File: src/rtl/i2c_write_arbiter.sv
// i2c_write_arbiter
//
// Round-robin arbiter and sequencer sharing one single-byte I2C register-write
// engine between NUM_REQ requesters. The winner's device address, register
// address and data byte are latched and held while the engine runs. Each
// transaction ends on engine done or on timeout. A forced idle gap then lets
// the engine return to its reset state before the next grant.
//
// Ports:
//   clk, rst        clock, synchronous active-high reset
//   req             per-requester level request
//   req_dev_addr    7-bit device address per requester, slice i = [7i+6:7i]
//   req_reg_addr    8-bit register address per requester
//   req_data        8-bit data byte per requester
//   grant           one-hot, high while the owner's transaction is running
//   ack_done        one-cycle pulse on completion
//   ack_err         one-cycle pulse on timeout
//   busy            high whenever the sequencer is not idle
//   send_enable     engine enable
//   dev_addr        engine device address
//   dev_inner_addr  engine register address
//   send_data       engine data byte
//   send_done       engine done level, only observed while running

module i2c_write_arbiter #(
   parameter int unsigned NUM_REQ        = 4,
   parameter int unsigned TIMEOUT_CYCLES = 4096,
   parameter int unsigned GAP_CYCLES     = 8
) (
   input  logic                 clk,
   input  logic                 rst,
   input  logic [NUM_REQ-1:0]   req,
   input  logic [7*NUM_REQ-1:0] req_dev_addr,
   input  logic [8*NUM_REQ-1:0] req_reg_addr,
   input  logic [8*NUM_REQ-1:0] req_data,
   output logic [NUM_REQ-1:0]   grant,
   output logic [NUM_REQ-1:0]   ack_done,
   output logic [NUM_REQ-1:0]   ack_err,
   output logic                 busy,
   output logic                 send_enable,
   output logic [6:0]           dev_addr,
   output logic [7:0]           dev_inner_addr,
   output logic [7:0]           send_data,
   input  logic                 send_done
);

   localparam int unsigned IdxW = (NUM_REQ > 1) ? $clog2(NUM_REQ) : 1;
   localparam int unsigned TmoW = $clog2(TIMEOUT_CYCLES);
   localparam int unsigned GapW = $clog2(GAP_CYCLES);

   localparam logic [1:0] StIdle = 2'd0;
   localparam logic [1:0] StRun  = 2'd1;
   localparam logic [1:0] StGap  = 2'd2;

   logic [1:0]         state_q, state_d;
   logic [IdxW-1:0]    last_q, last_d;
   logic [TmoW-1:0]    tmo_q, tmo_d;
   logic [GapW-1:0]    gap_q, gap_d;
   logic [NUM_REQ-1:0] grant_q, grant_d;
   logic [NUM_REQ-1:0] ack_done_q, ack_done_d;
   logic [NUM_REQ-1:0] ack_err_q, ack_err_d;
   logic               busy_q, busy_d;
   logic               send_enable_q, send_enable_d;
   logic [6:0]         dev_addr_q, dev_addr_d;
   logic [7:0]         inner_q, inner_d;
   logic [7:0]         data_q, data_d;

   // Per-requester views of the packed field buses.
   logic [6:0] dev_arr  [NUM_REQ];
   logic [7:0] reg_arr  [NUM_REQ];
   logic [7:0] data_arr [NUM_REQ];

   for (genvar g = 0; g < NUM_REQ; g++) begin : g_unpack
      assign dev_arr[g]  = req_dev_addr[7*g +: 7];
      assign reg_arr[g]  = req_reg_addr[8*g +: 8];
      assign data_arr[g] = req_data[8*g +: 8];
   end

   // Round-robin search starting just after the last owner; the last owner is
   // checked last so it cannot win twice while others are waiting.
   logic [IdxW-1:0] win, cand;
   logic            found;

   always_comb begin
      win   = last_q;
      cand  = '0;
      found = 1'b0;
      for (int k = 1; k <= int'(NUM_REQ); k++) begin
         cand = IdxW'((int'(last_q) + k) % int'(NUM_REQ));
         if (!found && req[cand]) begin
            found = 1'b1;
            win   = cand;
         end
      end
   end

   // last_q holds the current owner while running.
   logic [NUM_REQ-1:0] owner_onehot;
   assign owner_onehot = NUM_REQ'(1) << last_q;

   always_comb begin
      state_d       = state_q;
      last_d        = last_q;
      tmo_d         = tmo_q;
      gap_d         = gap_q;
      grant_d       = grant_q;
      ack_done_d    = '0;
      ack_err_d     = '0;
      send_enable_d = send_enable_q;
      dev_addr_d    = dev_addr_q;
      inner_d       = inner_q;
      data_d        = data_q;

      case (state_q)
         StIdle: begin
            if (found) begin
               dev_addr_d    = dev_arr[win];
               inner_d       = reg_arr[win];
               data_d        = data_arr[win];
               grant_d       = NUM_REQ'(1) << win;
               send_enable_d = 1'b1;
               last_d        = win;
               tmo_d         = '0;
               state_d       = StRun;
            end
         end
         StRun: begin
            // Done takes priority over a coincident timeout.
            if (send_done) begin
               ack_done_d    = owner_onehot;
               grant_d       = '0;
               send_enable_d = 1'b0;
               gap_d         = '0;
               state_d       = StGap;
            end else if (tmo_q == TmoW'(TIMEOUT_CYCLES - 1)) begin
               ack_err_d     = owner_onehot;
               grant_d       = '0;
               send_enable_d = 1'b0;
               gap_d         = '0;
               state_d       = StGap;
            end else begin
               tmo_d = tmo_q + 1'b1;
            end
         end
         StGap: begin
            grant_d       = '0;
            send_enable_d = 1'b0;
            if (gap_q == GapW'(GAP_CYCLES - 1)) begin
               state_d = StIdle;
            end else begin
               gap_d = gap_q + 1'b1;
            end
         end
         default: begin
            grant_d       = '0;
            send_enable_d = 1'b0;
            state_d       = StIdle;
         end
      endcase

      busy_d = (state_d != StIdle);
   end

   always_ff @(posedge clk) begin
      if (rst) begin
         state_q       <= StIdle;
         last_q        <= IdxW'(NUM_REQ - 1);
         tmo_q         <= '0;
         gap_q         <= '0;
         grant_q       <= '0;
         ack_done_q    <= '0;
         ack_err_q     <= '0;
         busy_q        <= 1'b0;
         send_enable_q <= 1'b0;
         dev_addr_q    <= '0;
         inner_q       <= '0;
         data_q        <= '0;
      end else begin
         state_q       <= state_d;
         last_q        <= last_d;
         tmo_q         <= tmo_d;
         gap_q         <= gap_d;
         grant_q       <= grant_d;
         ack_done_q    <= ack_done_d;
         ack_err_q     <= ack_err_d;
         busy_q        <= busy_d;
         send_enable_q <= send_enable_d;
         dev_addr_q    <= dev_addr_d;
         inner_q       <= inner_d;
         data_q        <= data_d;
      end
   end

   assign grant          = grant_q;
   assign ack_done       = ack_done_q;
   assign ack_err        = ack_err_q;
   assign busy           = busy_q;
   assign send_enable    = send_enable_q;
   assign dev_addr       = dev_addr_q;
   assign dev_inner_addr = inner_q;
   assign send_data      = data_q;

endmodule

File: config.mk
export PLATFORM = ihp-sg13g2
export DESIGN_NAME = i2c_write_arbiter
export DESIGN_NICKNAME = d
export VERILOG_FILES = /design/src/rtl/i2c_write_arbiter.sv
export SDC_FILE = /design/constraint.sdc
export NUM_CORES = 1
export LEC_CHECK = 0
export BUFFER_PORTS_ARGS = -buffer_cell sg13g2_buf_2
export CELL_PAD_IN_SITES_DETAIL_PLACEMENT = 0
export CELL_PAD_IN_SITES_GLOBAL_PLACEMENT = 1
export CORE_UTILIZATION = 43
export DETAILED_ROUTE_END_ITERATION = 10
export GPL_TIMING_DRIVEN = 0
export PLACE_DENSITY = 0.9
export SLEW_MARGIN = 20
export SYNTH_ARGS = -nofsm -noshare
export SYNTH_HDL_FRONTEND = slang
export SYNTH_SLANG_ARGS = --single-unit
File: constraint.sdc
create_clock -name clk -period 3.2 [get_ports clk]
set_input_delay 0.32 -clock clk [delete_from_list [all_inputs] [get_ports clk]]
set_output_delay 0.32 -clock clk [all_outputs]
set_load 0.005 [all_outputs]
File: ihp-sg13g2_excerpts/config.mk
# Some lines of ihp-sg13g2/config.mk
# A value set with ?= is a default, which the design's own settings replace.
export DONT_USE_CELLS += \
sg13g2_lgcp_1 \
sg13g2_sighold \
sg13g2_slgcp_1 \
sg13g2_dfrbp_2
export IO_PLACER_V ?= Metal2
export IO_PLACER_H ?= Metal3
export CORE_MARGIN ?= 17.5
export PLACE_DENSITY ?= 0.65
export MIN_ROUTING_LAYER    ?= Metal2
export MAX_ROUTING_LAYER    ?= Metal5
File: ihp-sg13g2_excerpts/tech.lef
# Some lines of ihp-sg13g2/lef/sg13g2_tech.lef
LAYER Metal1
  TYPE ROUTING ;
  DIRECTION HORIZONTAL ;
  PITCH 0.42 ;
  WIDTH 0.16 ;
END Metal1
LAYER Metal2
  TYPE ROUTING ;
  DIRECTION VERTICAL ;
  PITCH 0.48 ;
  WIDTH 0.20 ;
END Metal2
LAYER Metal3
  TYPE ROUTING ;
  DIRECTION HORIZONTAL ;
  PITCH 0.42 ;
  WIDTH 0.20 ;
END Metal3
LAYER Metal4
  TYPE ROUTING ;
  DIRECTION VERTICAL ;
  PITCH 0.48 ;
  WIDTH 0.20 ;
END Metal4
LAYER Metal5
  TYPE ROUTING ;
  DIRECTION HORIZONTAL ;
  PITCH 0.42 ;
  WIDTH 0.20 ;
END Metal5
# Some lines of ihp-sg13g2/lef/sg13g2_stdcell.lef
SITE CoreSite
  CLASS CORE ;
  SIZE 0.48 BY 3.78 ;
END CoreSite
File: ihp-sg13g2_excerpts/setRC.tcl
# Some lines of ihp-sg13g2/setRC.tcl
# Resistance in kohm and capacitance in pF, per um of wire. Final timing uses extracted values instead.
set_layer_rc -layer Metal2 -resistance 2.53519E-03 -capacitance 1.69121E-04
set_layer_rc -layer Metal3 -resistance 1.54329E-03 -capacitance 1.82832E-04
set_layer_rc -layer Metal4 -resistance 6.31424E-04 -capacitance 1.66454E-04
set_layer_rc -layer Metal5 -resistance 6.84051E-04 -capacitance 8.57431E-05
set_wire_rc -signal -resistance 2.07259E-03 -capacitance 1.73072E-04
set_wire_rc -clock -resistance 2.48603E-03 -capacitance 1.44812E-04
File: ihp-sg13g2_excerpts/cells.lib
/* Parts of the Liberty data used for synthesis and timing (excerpt, values as in the source).
   Cells: for some kinds of gate, the type with the most total area after synthesis. It also covers
   part of the worst setup path after layout. Delay tables are given for some arcs of that path, cut
   to the rows and columns near its slews and loads. Where several tables fit an arc's edges, the
   slowest sets its delay; tables that set no delay on this path are left out. Further tables are
   examples, with their first few index points only. Everything else is left out. */
/* ihp-sg13g2/lib/sg13g2_stdcell_typ_1p20V_25C.lib */
library (sg13g2_stdcell_typ_1p20V_25C) {
  delay_model : table_lookup;
  capacitive_load_unit (1,pf);
  leakage_power_unit : "1pW";
  time_unit : "1ns";
  voltage_unit : "1V";
  nom_temperature : 25;
  nom_voltage : 1.2;
  operating_conditions (sg13g2_stdcell_typ_1p20V_25C) {
    process : 1;
    temperature : 25;
    voltage : 1.2;
  }
  power_lut_template (POWER_7x7ds1) {
    variable_1 : input_transition_time;
    variable_2 : total_output_net_capacitance;
  }
  lu_table_template (TIMING_DELAY_7x7ds1) {
    variable_1 : input_net_transition;
    variable_2 : total_output_net_capacitance;
  }
  power_lut_template (passive_POWER_7x1ds1) {
    variable_1 : input_transition_time;
  }
  cell (sg13g2_a221oi_1) {
    area : 14.5152;
    cell_leakage_power : 157.856;
    pin (Y) {
      direction : "output";
      function : "!((A1*A2)+(B1*B2)+C1)";
      timing () {
        related_pin : "B1";
        timing_sense : negative_unate;
        timing_type : combinational;
        when : "(A1 * !A2 * B2 * !C1)";
        cell_rise (TIMING_DELAY_7x7ds1) {
          index_1 ("0.0186, 0.0966, 0.174");
          index_2 ("0.001, 0.0234");
          values ( \
            "0.0954356, 0.296232", \
            "0.122105, 0.32595", \
            "0.141586, 0.351917" \
          );
        }
      }
    }
    pin (A1) {
      direction : "input";
      capacitance : 0.00296655;
    }
    pin (A2) {
      direction : "input";
      capacitance : 0.00300247;
    }
    pin (B1) {
      direction : "input";
      capacitance : 0.00292453;
    }
    pin (B2) {
      direction : "input";
      capacitance : 0.00302059;
    }
    pin (C1) {
      direction : "input";
      capacitance : 0.0028559;
    }
  }
  cell (sg13g2_buf_1) {
    area : 7.2576;
    pin (X) {
      direction : "output";
      function : "A";
      timing () {
        related_pin : "A";
        timing_sense : positive_unate;
        timing_type : combinational;
        cell_fall (TIMING_DELAY_7x7ds1) {
          index_1 ("0.0186, 0.0966");
          index_2 ("0.039, 0.0648");
          values ( \
            "0.142774, 0.200168", \
            "0.177085, 0.234525" \
          );
        }
      }
    }
    pin (A) {
      direction : "input";
      capacitance : 0.00226339;
    }
  }
  cell (sg13g2_dfrbpq_1) {
    area : 48.9888;
    cell_leakage_power : 510.516;
    pin (Q) {
      direction : "output";
      function : "IQ";
      timing () {
        related_pin : "CLK";
        timing_sense : non_unate;
        timing_type : rising_edge;
        cell_fall (TIMING_DELAY_7x7ds1) {
          index_1 ("0.0186, 0.0966");
          index_2 ("0.001, 0.0234");
          values ( \
            "0.154285, 0.209118", \
            "0.191894, 0.246853" \
          );
        }
      }
    }
    pin (CLK) {
      direction : "input";
      capacitance : 0.00276968;
      internal_power () {
        rise_power (passive_POWER_7x1ds1) {
          index_1 ("0.0186, 0.0966, 0.174");
          values ( \
            "0.0110468, 0.0106605, 0.0106869" \
          );
        }
      }
    }
    pin (D) {
      direction : "input";
      capacitance : 0.00141962;
    }
    pin (RESET_B) {
      direction : "input";
      capacitance : 0.00508666;
    }
    ff (IQ,IQN) {
      clear : "RESET_B'";
      clocked_on : "CLK";
      next_state : "D";
    }
  }
  cell (sg13g2_inv_1) {
    area : 5.4432;
    pin (Y) {
      direction : "output";
      function : "!(A)";
      timing () {
        related_pin : "A";
        timing_sense : negative_unate;
        timing_type : combinational;
        cell_rise (TIMING_DELAY_7x7ds1) {
          index_1 ("0.0966, 0.174, 0.3294");
          index_2 ("0.001, 0.0234, 0.039");
          values ( \
            "0.0398334, 0.127379, 0.172342", \
            "0.0494593, 0.16103, 0.211237", \
            "0.06145, 0.213087, 0.276414" \
          );
        }
      }
    }
    pin (A) {
      direction : "input";
      capacitance : 0.00286745;
    }
  }
  cell (sg13g2_o21ai_1) {
    area : 9.072;
    cell_leakage_power : 126.64;
    pin (Y) {
      direction : "output";
      function : "!((A1+A2)*B1)";
      timing () {
        related_pin : "A2";
        timing_sense : negative_unate;
        timing_type : combinational;
        cell_fall (TIMING_DELAY_7x7ds1) {
          index_1 ("0.0966, 0.174");
          index_2 ("0.001, 0.0234");
          values ( \
            "0.0625656, 0.168741", \
            "0.0752713, 0.197652" \
          );
        }
      }
      internal_power () {
        related_pin : "B1";
        rise_power (POWER_7x7ds1) {
          index_1 ("0.0186, 0.0966");
          index_2 ("0.001, 0.0234, 0.039");
          values ( \
            "0.00172614, 0.00224959, 0.00224182", \
            "0.00156982, 0.00200902, 0.00204874" \
          );
        }
      }
    }
    pin (A1) {
      direction : "input";
      capacitance : 0.00337155;
    }
    pin (A2) {
      direction : "input";
      capacitance : 0.0033406;
    }
    pin (B1) {
      direction : "input";
      capacitance : 0.00320963;
    }
  }
  cell (sg13g2_or4_1) {
    area : 14.5152;
    cell_leakage_power : 124.109;
    pin (X) {
      direction : "output";
      function : "(A+B+C+D)";
    }
    pin (A) {
      direction : "input";
      capacitance : 0.00258785;
    }
    pin (B) {
      direction : "input";
      capacitance : 0.00249715;
    }
    pin (C) {
      direction : "input";
      capacitance : 0.00246439;
    }
    pin (D) {
      direction : "input";
      capacitance : 0.00238229;
    }
  }
}
# The excerpt's cells in the synthesized netlist
[synth_cell_usage] cell="dfrbpq_1" count=56 area_um2=2743.4
[synth_cell_usage] cell="o21ai_1" count=65 area_um2=589.7
[synth_cell_usage] cell="a221oi_1" count=23 area_um2=333.8
[synth_cell_usage] cell="or4_1" count=23 area_um2=333.8
[synth_cell_usage] cell="buf_1" count=14 area_um2=101.6
[synth_cell_usage] cell="inv_1" count=6 area_um2=32.7
[synth_cell_usage] cell="other types (28)" count=184 area_um2=1957.7
[synth_cell_usage] cell="total" count=371 area_um2=6092.7

# Slew, load and delay along the final worst setup path
# Loads are pin plus wire capacitance. Wire resistance can move a delay away from a plain table lookup.
[layout_launch] kind="register to register" launch_clk_at_ns=0.2300
[layout_path_arcs] cell="dfrbpq_1" arc="CLK->Q" edge_in_out="rise->fall" input_wire_delay_ns=0.0000 input_slew_ns=0.0550 load_pF=0.0041 cell_delay_ns=0.1794
[layout_path_arcs] cell="buf_4" arc="A->X" edge_in_out="fall->fall" input_wire_delay_ns=0.0000 input_slew_ns=0.0227 load_pF=0.0084 cell_delay_ns=0.0695
[layout_path_arcs] cell="buf_1" arc="A->X" edge_in_out="fall->fall" input_wire_delay_ns=0.0001 input_slew_ns=0.0217 load_pF=0.0395 cell_delay_ns=0.1449
[layout_path_arcs] cell="inv_1" arc="A->Y" edge_in_out="fall->rise" input_wire_delay_ns=0.0004 input_slew_ns=0.1268 load_pF=0.0108 cell_delay_ns=0.0860
[layout_path_arcs] cell="a21oi_2" arc="B1->Y" edge_in_out="rise->fall" input_wire_delay_ns=0.0001 input_slew_ns=0.0695 load_pF=0.0388 cell_delay_ns=0.0911
[layout_path_arcs] cell="nor3_2" arc="B->Y" edge_in_out="fall->rise" input_wire_delay_ns=0.0005 input_slew_ns=0.1298 load_pF=0.0162 cell_delay_ns=0.1664
[layout_path_arcs] cell="buf_4" arc="A->X" edge_in_out="rise->rise" input_wire_delay_ns=0.0002 input_slew_ns=0.1432 load_pF=0.0223 cell_delay_ns=0.1481
[layout_path_arcs] cell="buf_1" arc="A->X" edge_in_out="rise->rise" input_wire_delay_ns=0.0003 input_slew_ns=0.0432 load_pF=0.0537 cell_delay_ns=0.2097
[layout_path_arcs] cell="buf_4" arc="A->X" edge_in_out="rise->rise" input_wire_delay_ns=0.0008 input_slew_ns=0.2231 load_pF=0.0222 cell_delay_ns=0.1744
[layout_path_arcs] cell="buf_1" arc="A->X" edge_in_out="rise->rise" input_wire_delay_ns=0.0004 input_slew_ns=0.0468 load_pF=0.0410 cell_delay_ns=0.1764
[layout_path_arcs] cell="o21ai_1" arc="A2->Y" edge_in_out="rise->fall" input_wire_delay_ns=0.0007 input_slew_ns=0.1721 load_pF=0.0077 cell_delay_ns=0.1115
[layout_path_arcs] cell="a221oi_1" arc="B1->Y" edge_in_out="fall->rise" input_wire_delay_ns=0.0001 input_slew_ns=0.0706 load_pF=0.0037 cell_delay_ns=0.1374
[layout_path_end] arrival_time_ns=1.9284 required_ns=3.2873 path_slack_ns=1.3590

==> results.yml <==
drt:
  viasPerCell: 5.982
  drt_pass1_iterations: 4
  wl_mm: 16.20
  avgRoutedWirePerCell_um: 27.10
  routed-via-count: 3577
  drt_iter0_markers: 243
  ant_nets: 0
  route.detailed.drc: 0
global_routing:
  gr-usage-metal2_pct: 23.43
  grt_pass1_vias: 3582
  grt_usage_pct: 9.088
  grt_busiest_layer: "Metal2"
  grt_max_degree: 9
  metal3_usage_pct: 14.03
  grt_pass1_wl_mm: 24.48
  antenna_found_initial: 0
  metal4_usage_pct: 0
  globalRouteOverflowTotal: 0
floorplanning:
  rows: 31
  start_util_pct: 43.86
  die_h_um: 154.0
  tapCellCount: 0
  die_area_um2: 23730
  core_area_um2: 13890
  die_w_um: 154.0
  pin_count: 136
worst_setup_path:
  end_kind: "register"
  cp_max_fo: 8
  critical_path.max_stage_delay_ns: 0.21
  timing.rr.end: "send_data[1]"
  path_cells: "buf_4 > buf_1 > inv_1 > a21oi_2 > nor3_2 > buf_4 > buf_1 > buf_4 > buf_1 > o21ai_1 > a221oi_1"
  r2r_cells: 11
  cp.required_ns: 3.29
  crit_arrival_ns: 1.93
  rr_startpoint: "last_q[1]"
  start_kind: "register"
  worstSetupPathType: "register to register"
  rrSetupSlack_ns: 1.36
  crit_path_top_delay_cell: "buf_1"
worst_hold_path:
  min_path_type: "input pin to register"
  hold_depth: 3
  min_from: "req_dev_addr[9]"
  hold_path_end: "dev_addr[2]"
placed_design:
  place.gp.congestion: 0.5999
  port_buffers: 135
  dp.cells: 589
  preCtsSetupSlack_ns: 1.271
  dp.final_hpwl_mm: 13.35
sta:
  skew_ns: 0.008050
  worst_slew_pin_slew_ns: 0.2941
  drv_fanout: 0
  fmax_mhz: 543.2
  finalCriticalPeriod_ns: 1.841
  setup_ws_ns: 1.359
  hold_slack_ns: 0.2618
  slew_violations: 0
  relSlewSlack_pct: 88.27
  setup_violations: 0
  timing.final.crit_share_pct: 57.53
  hold_viol: 0
  finalSetupTns_ns: 0
  rsz0062_at_grt: "no"
clock_network:
  post_cts_resize_count: 0
  cts_tree: "built"
  htreeDepth: 3
  clk_latency_ns: 0.23
  cts_hold_buffers: 0
  clock-root-buffer: "buf_4"
  cts.path.max_buffers: 2
  cts_setup_buffers: 0
  cts_made_buffers: 9
  path_clk_slew_ns: 0.06
  clock-sinks: 56
pwr:
  power_density_nw_per_um2: 218.1
  p_leak_nw: 406.2
  peakVddDrop_mv: 2.636
synth:
  ys.flop_type: "dfrbpq_1"
  syn_avg_cell_area_um2: 16.42
  synth_top_area_share_pct: 45.03
  yosysWarningCount: 1
  yosys.area.top_type: "dfrbpq_1"
  yosys-top-cells-count: "65 x o21ai_1, 56 x dfrbpq_1, 37 x nand2_1"
  synth.cell_area_um2: 6093
  synth.distinct_cells: 34
  ys_seq_area_share_pct: 45.03
  netlist_instances: 371
  synthTopCellsByArea: "dfrbpq_1 45%, o21ai_1 9.7%, a221oi_1 5.5%"
  yosys.cell_count.top_type: "o21ai_1"
  ys_seq_elements: 56
run:
  cap_violations: 0
run_status:
  status: "complete, no violations"
cells_and_area:
  instances_no_fill: 598
  utilization_pct: 57.95
  drive_above_1_share_pct: 31.77
  n_antenna_cell: 0
  nNetsFinal: 699
  syn2layout_area_growth_pct: 32.13
power by group:
group / internal, W / total, W / switching, W
registers: 0.00103 / 0.00106 / 0.0000270
clock network: 0.000104 / 0.000252 / 0.000148
logic: 0.000202 / 0.000444 / 0.000242
total: 0.00134 / 0.00176 / 0.000417
sequential cells by signal, indices dropped and copies added (netlist names), 2 cells and up:
register        cells
ack_done            4
ack_err             4
dev_addr            7
dev_inner_addr      8
gap_q               3
grant               4
last_q              2
send_data           8
state_q             2
tmo_q              12
per-layer routing:
| metal | vias to the layer above | routed length [µm] |
|---|---|---|
| Metal1 | 1818 | - |
| Metal2 | 1675 | 8449 |
| Metal3 | 82 | 7106 |
| Metal4 | 2 | 616 |
| Metal5 | - | 31 |
critical path, delay by kind of cell, from the launching register on:
| kind | cells | cell delay (ns) |
|---|---|---|
| and+or+nand+nor | 1 | 0.17 |
| buffers and inverters | 7 | 1.01 |
| DFF | 1 | 0.18 |
| AOI/OAI and AO/OA | 3 | 0.34 |
cell usage in the layout (no fill, tap or decap), types with 6 or more instances in the layout:
cell type,count
a221oi_1,23
buf_4,16
buf_1,42
nor3_1,10
a21oi_1,21
or4_1,23
inv_1,6
nand3_1,12
nor2_1,14
nand2b_1,9
and2_1,7
buf_2,138
a21oi_2,22
o21ai_1,65
dfrbpq_1,56
tiehi,56
nand2_1,37
stage by stage:
stage	area [µm²]	power, W
2_1_floorplan	6492	0.001323
3_3_place_gp	7717	0.001481
3_5_place_dp	7920	0.001515
4_1_cts	8050	0.001766
5_1_grt	8050	0.001837
6_report	8050	0.001756
how the worst max path moves through the flow:
| stage | start | endpoint | slack, ns | depth (start not counted) |
|---|---|---|---|---|
| floorplan | req[1] | dev_addr[0] | 1.98 | 8 |
| global placement | req[1] | dev_inner_addr[6] | 1.71 | 6 |
| detailed placement | req[1] | dev_inner_addr[6] | 1.27 | 11 |
| CTS | last_q[1] | send_data[1] | 1.36 | 11 |
| global route | last_q[1] | dev_addr[6] | 1.21 | 11 |
| finish | last_q[1] | send_data[1] | 1.36 | 11 |
cell type report:
type	instances	area, µm²
inverters	6	32.66
multi-input cells	280	2941
flip-flops and latches	56	2743
tie cells	56	406.4
fillers	784	5842
clock buffers	9	130.6
plain buffers	28	368.3
repair buffers	163	1428
kinds of logic (layout without fill, tap and decap cells):
logic type             count (synthesis)  count (layout)  share of synthesized area (%)
AOI/OAI and AO/OA                    136             136                          24.54
buffers and inverters                 34             206                          6.581
DFF                                   56              56                          45.03
other                                  1              56                         0.1191
and+or+nand+nor                      144             144                          23.73
No activity file was read; power rests on OpenSTA's default activity.
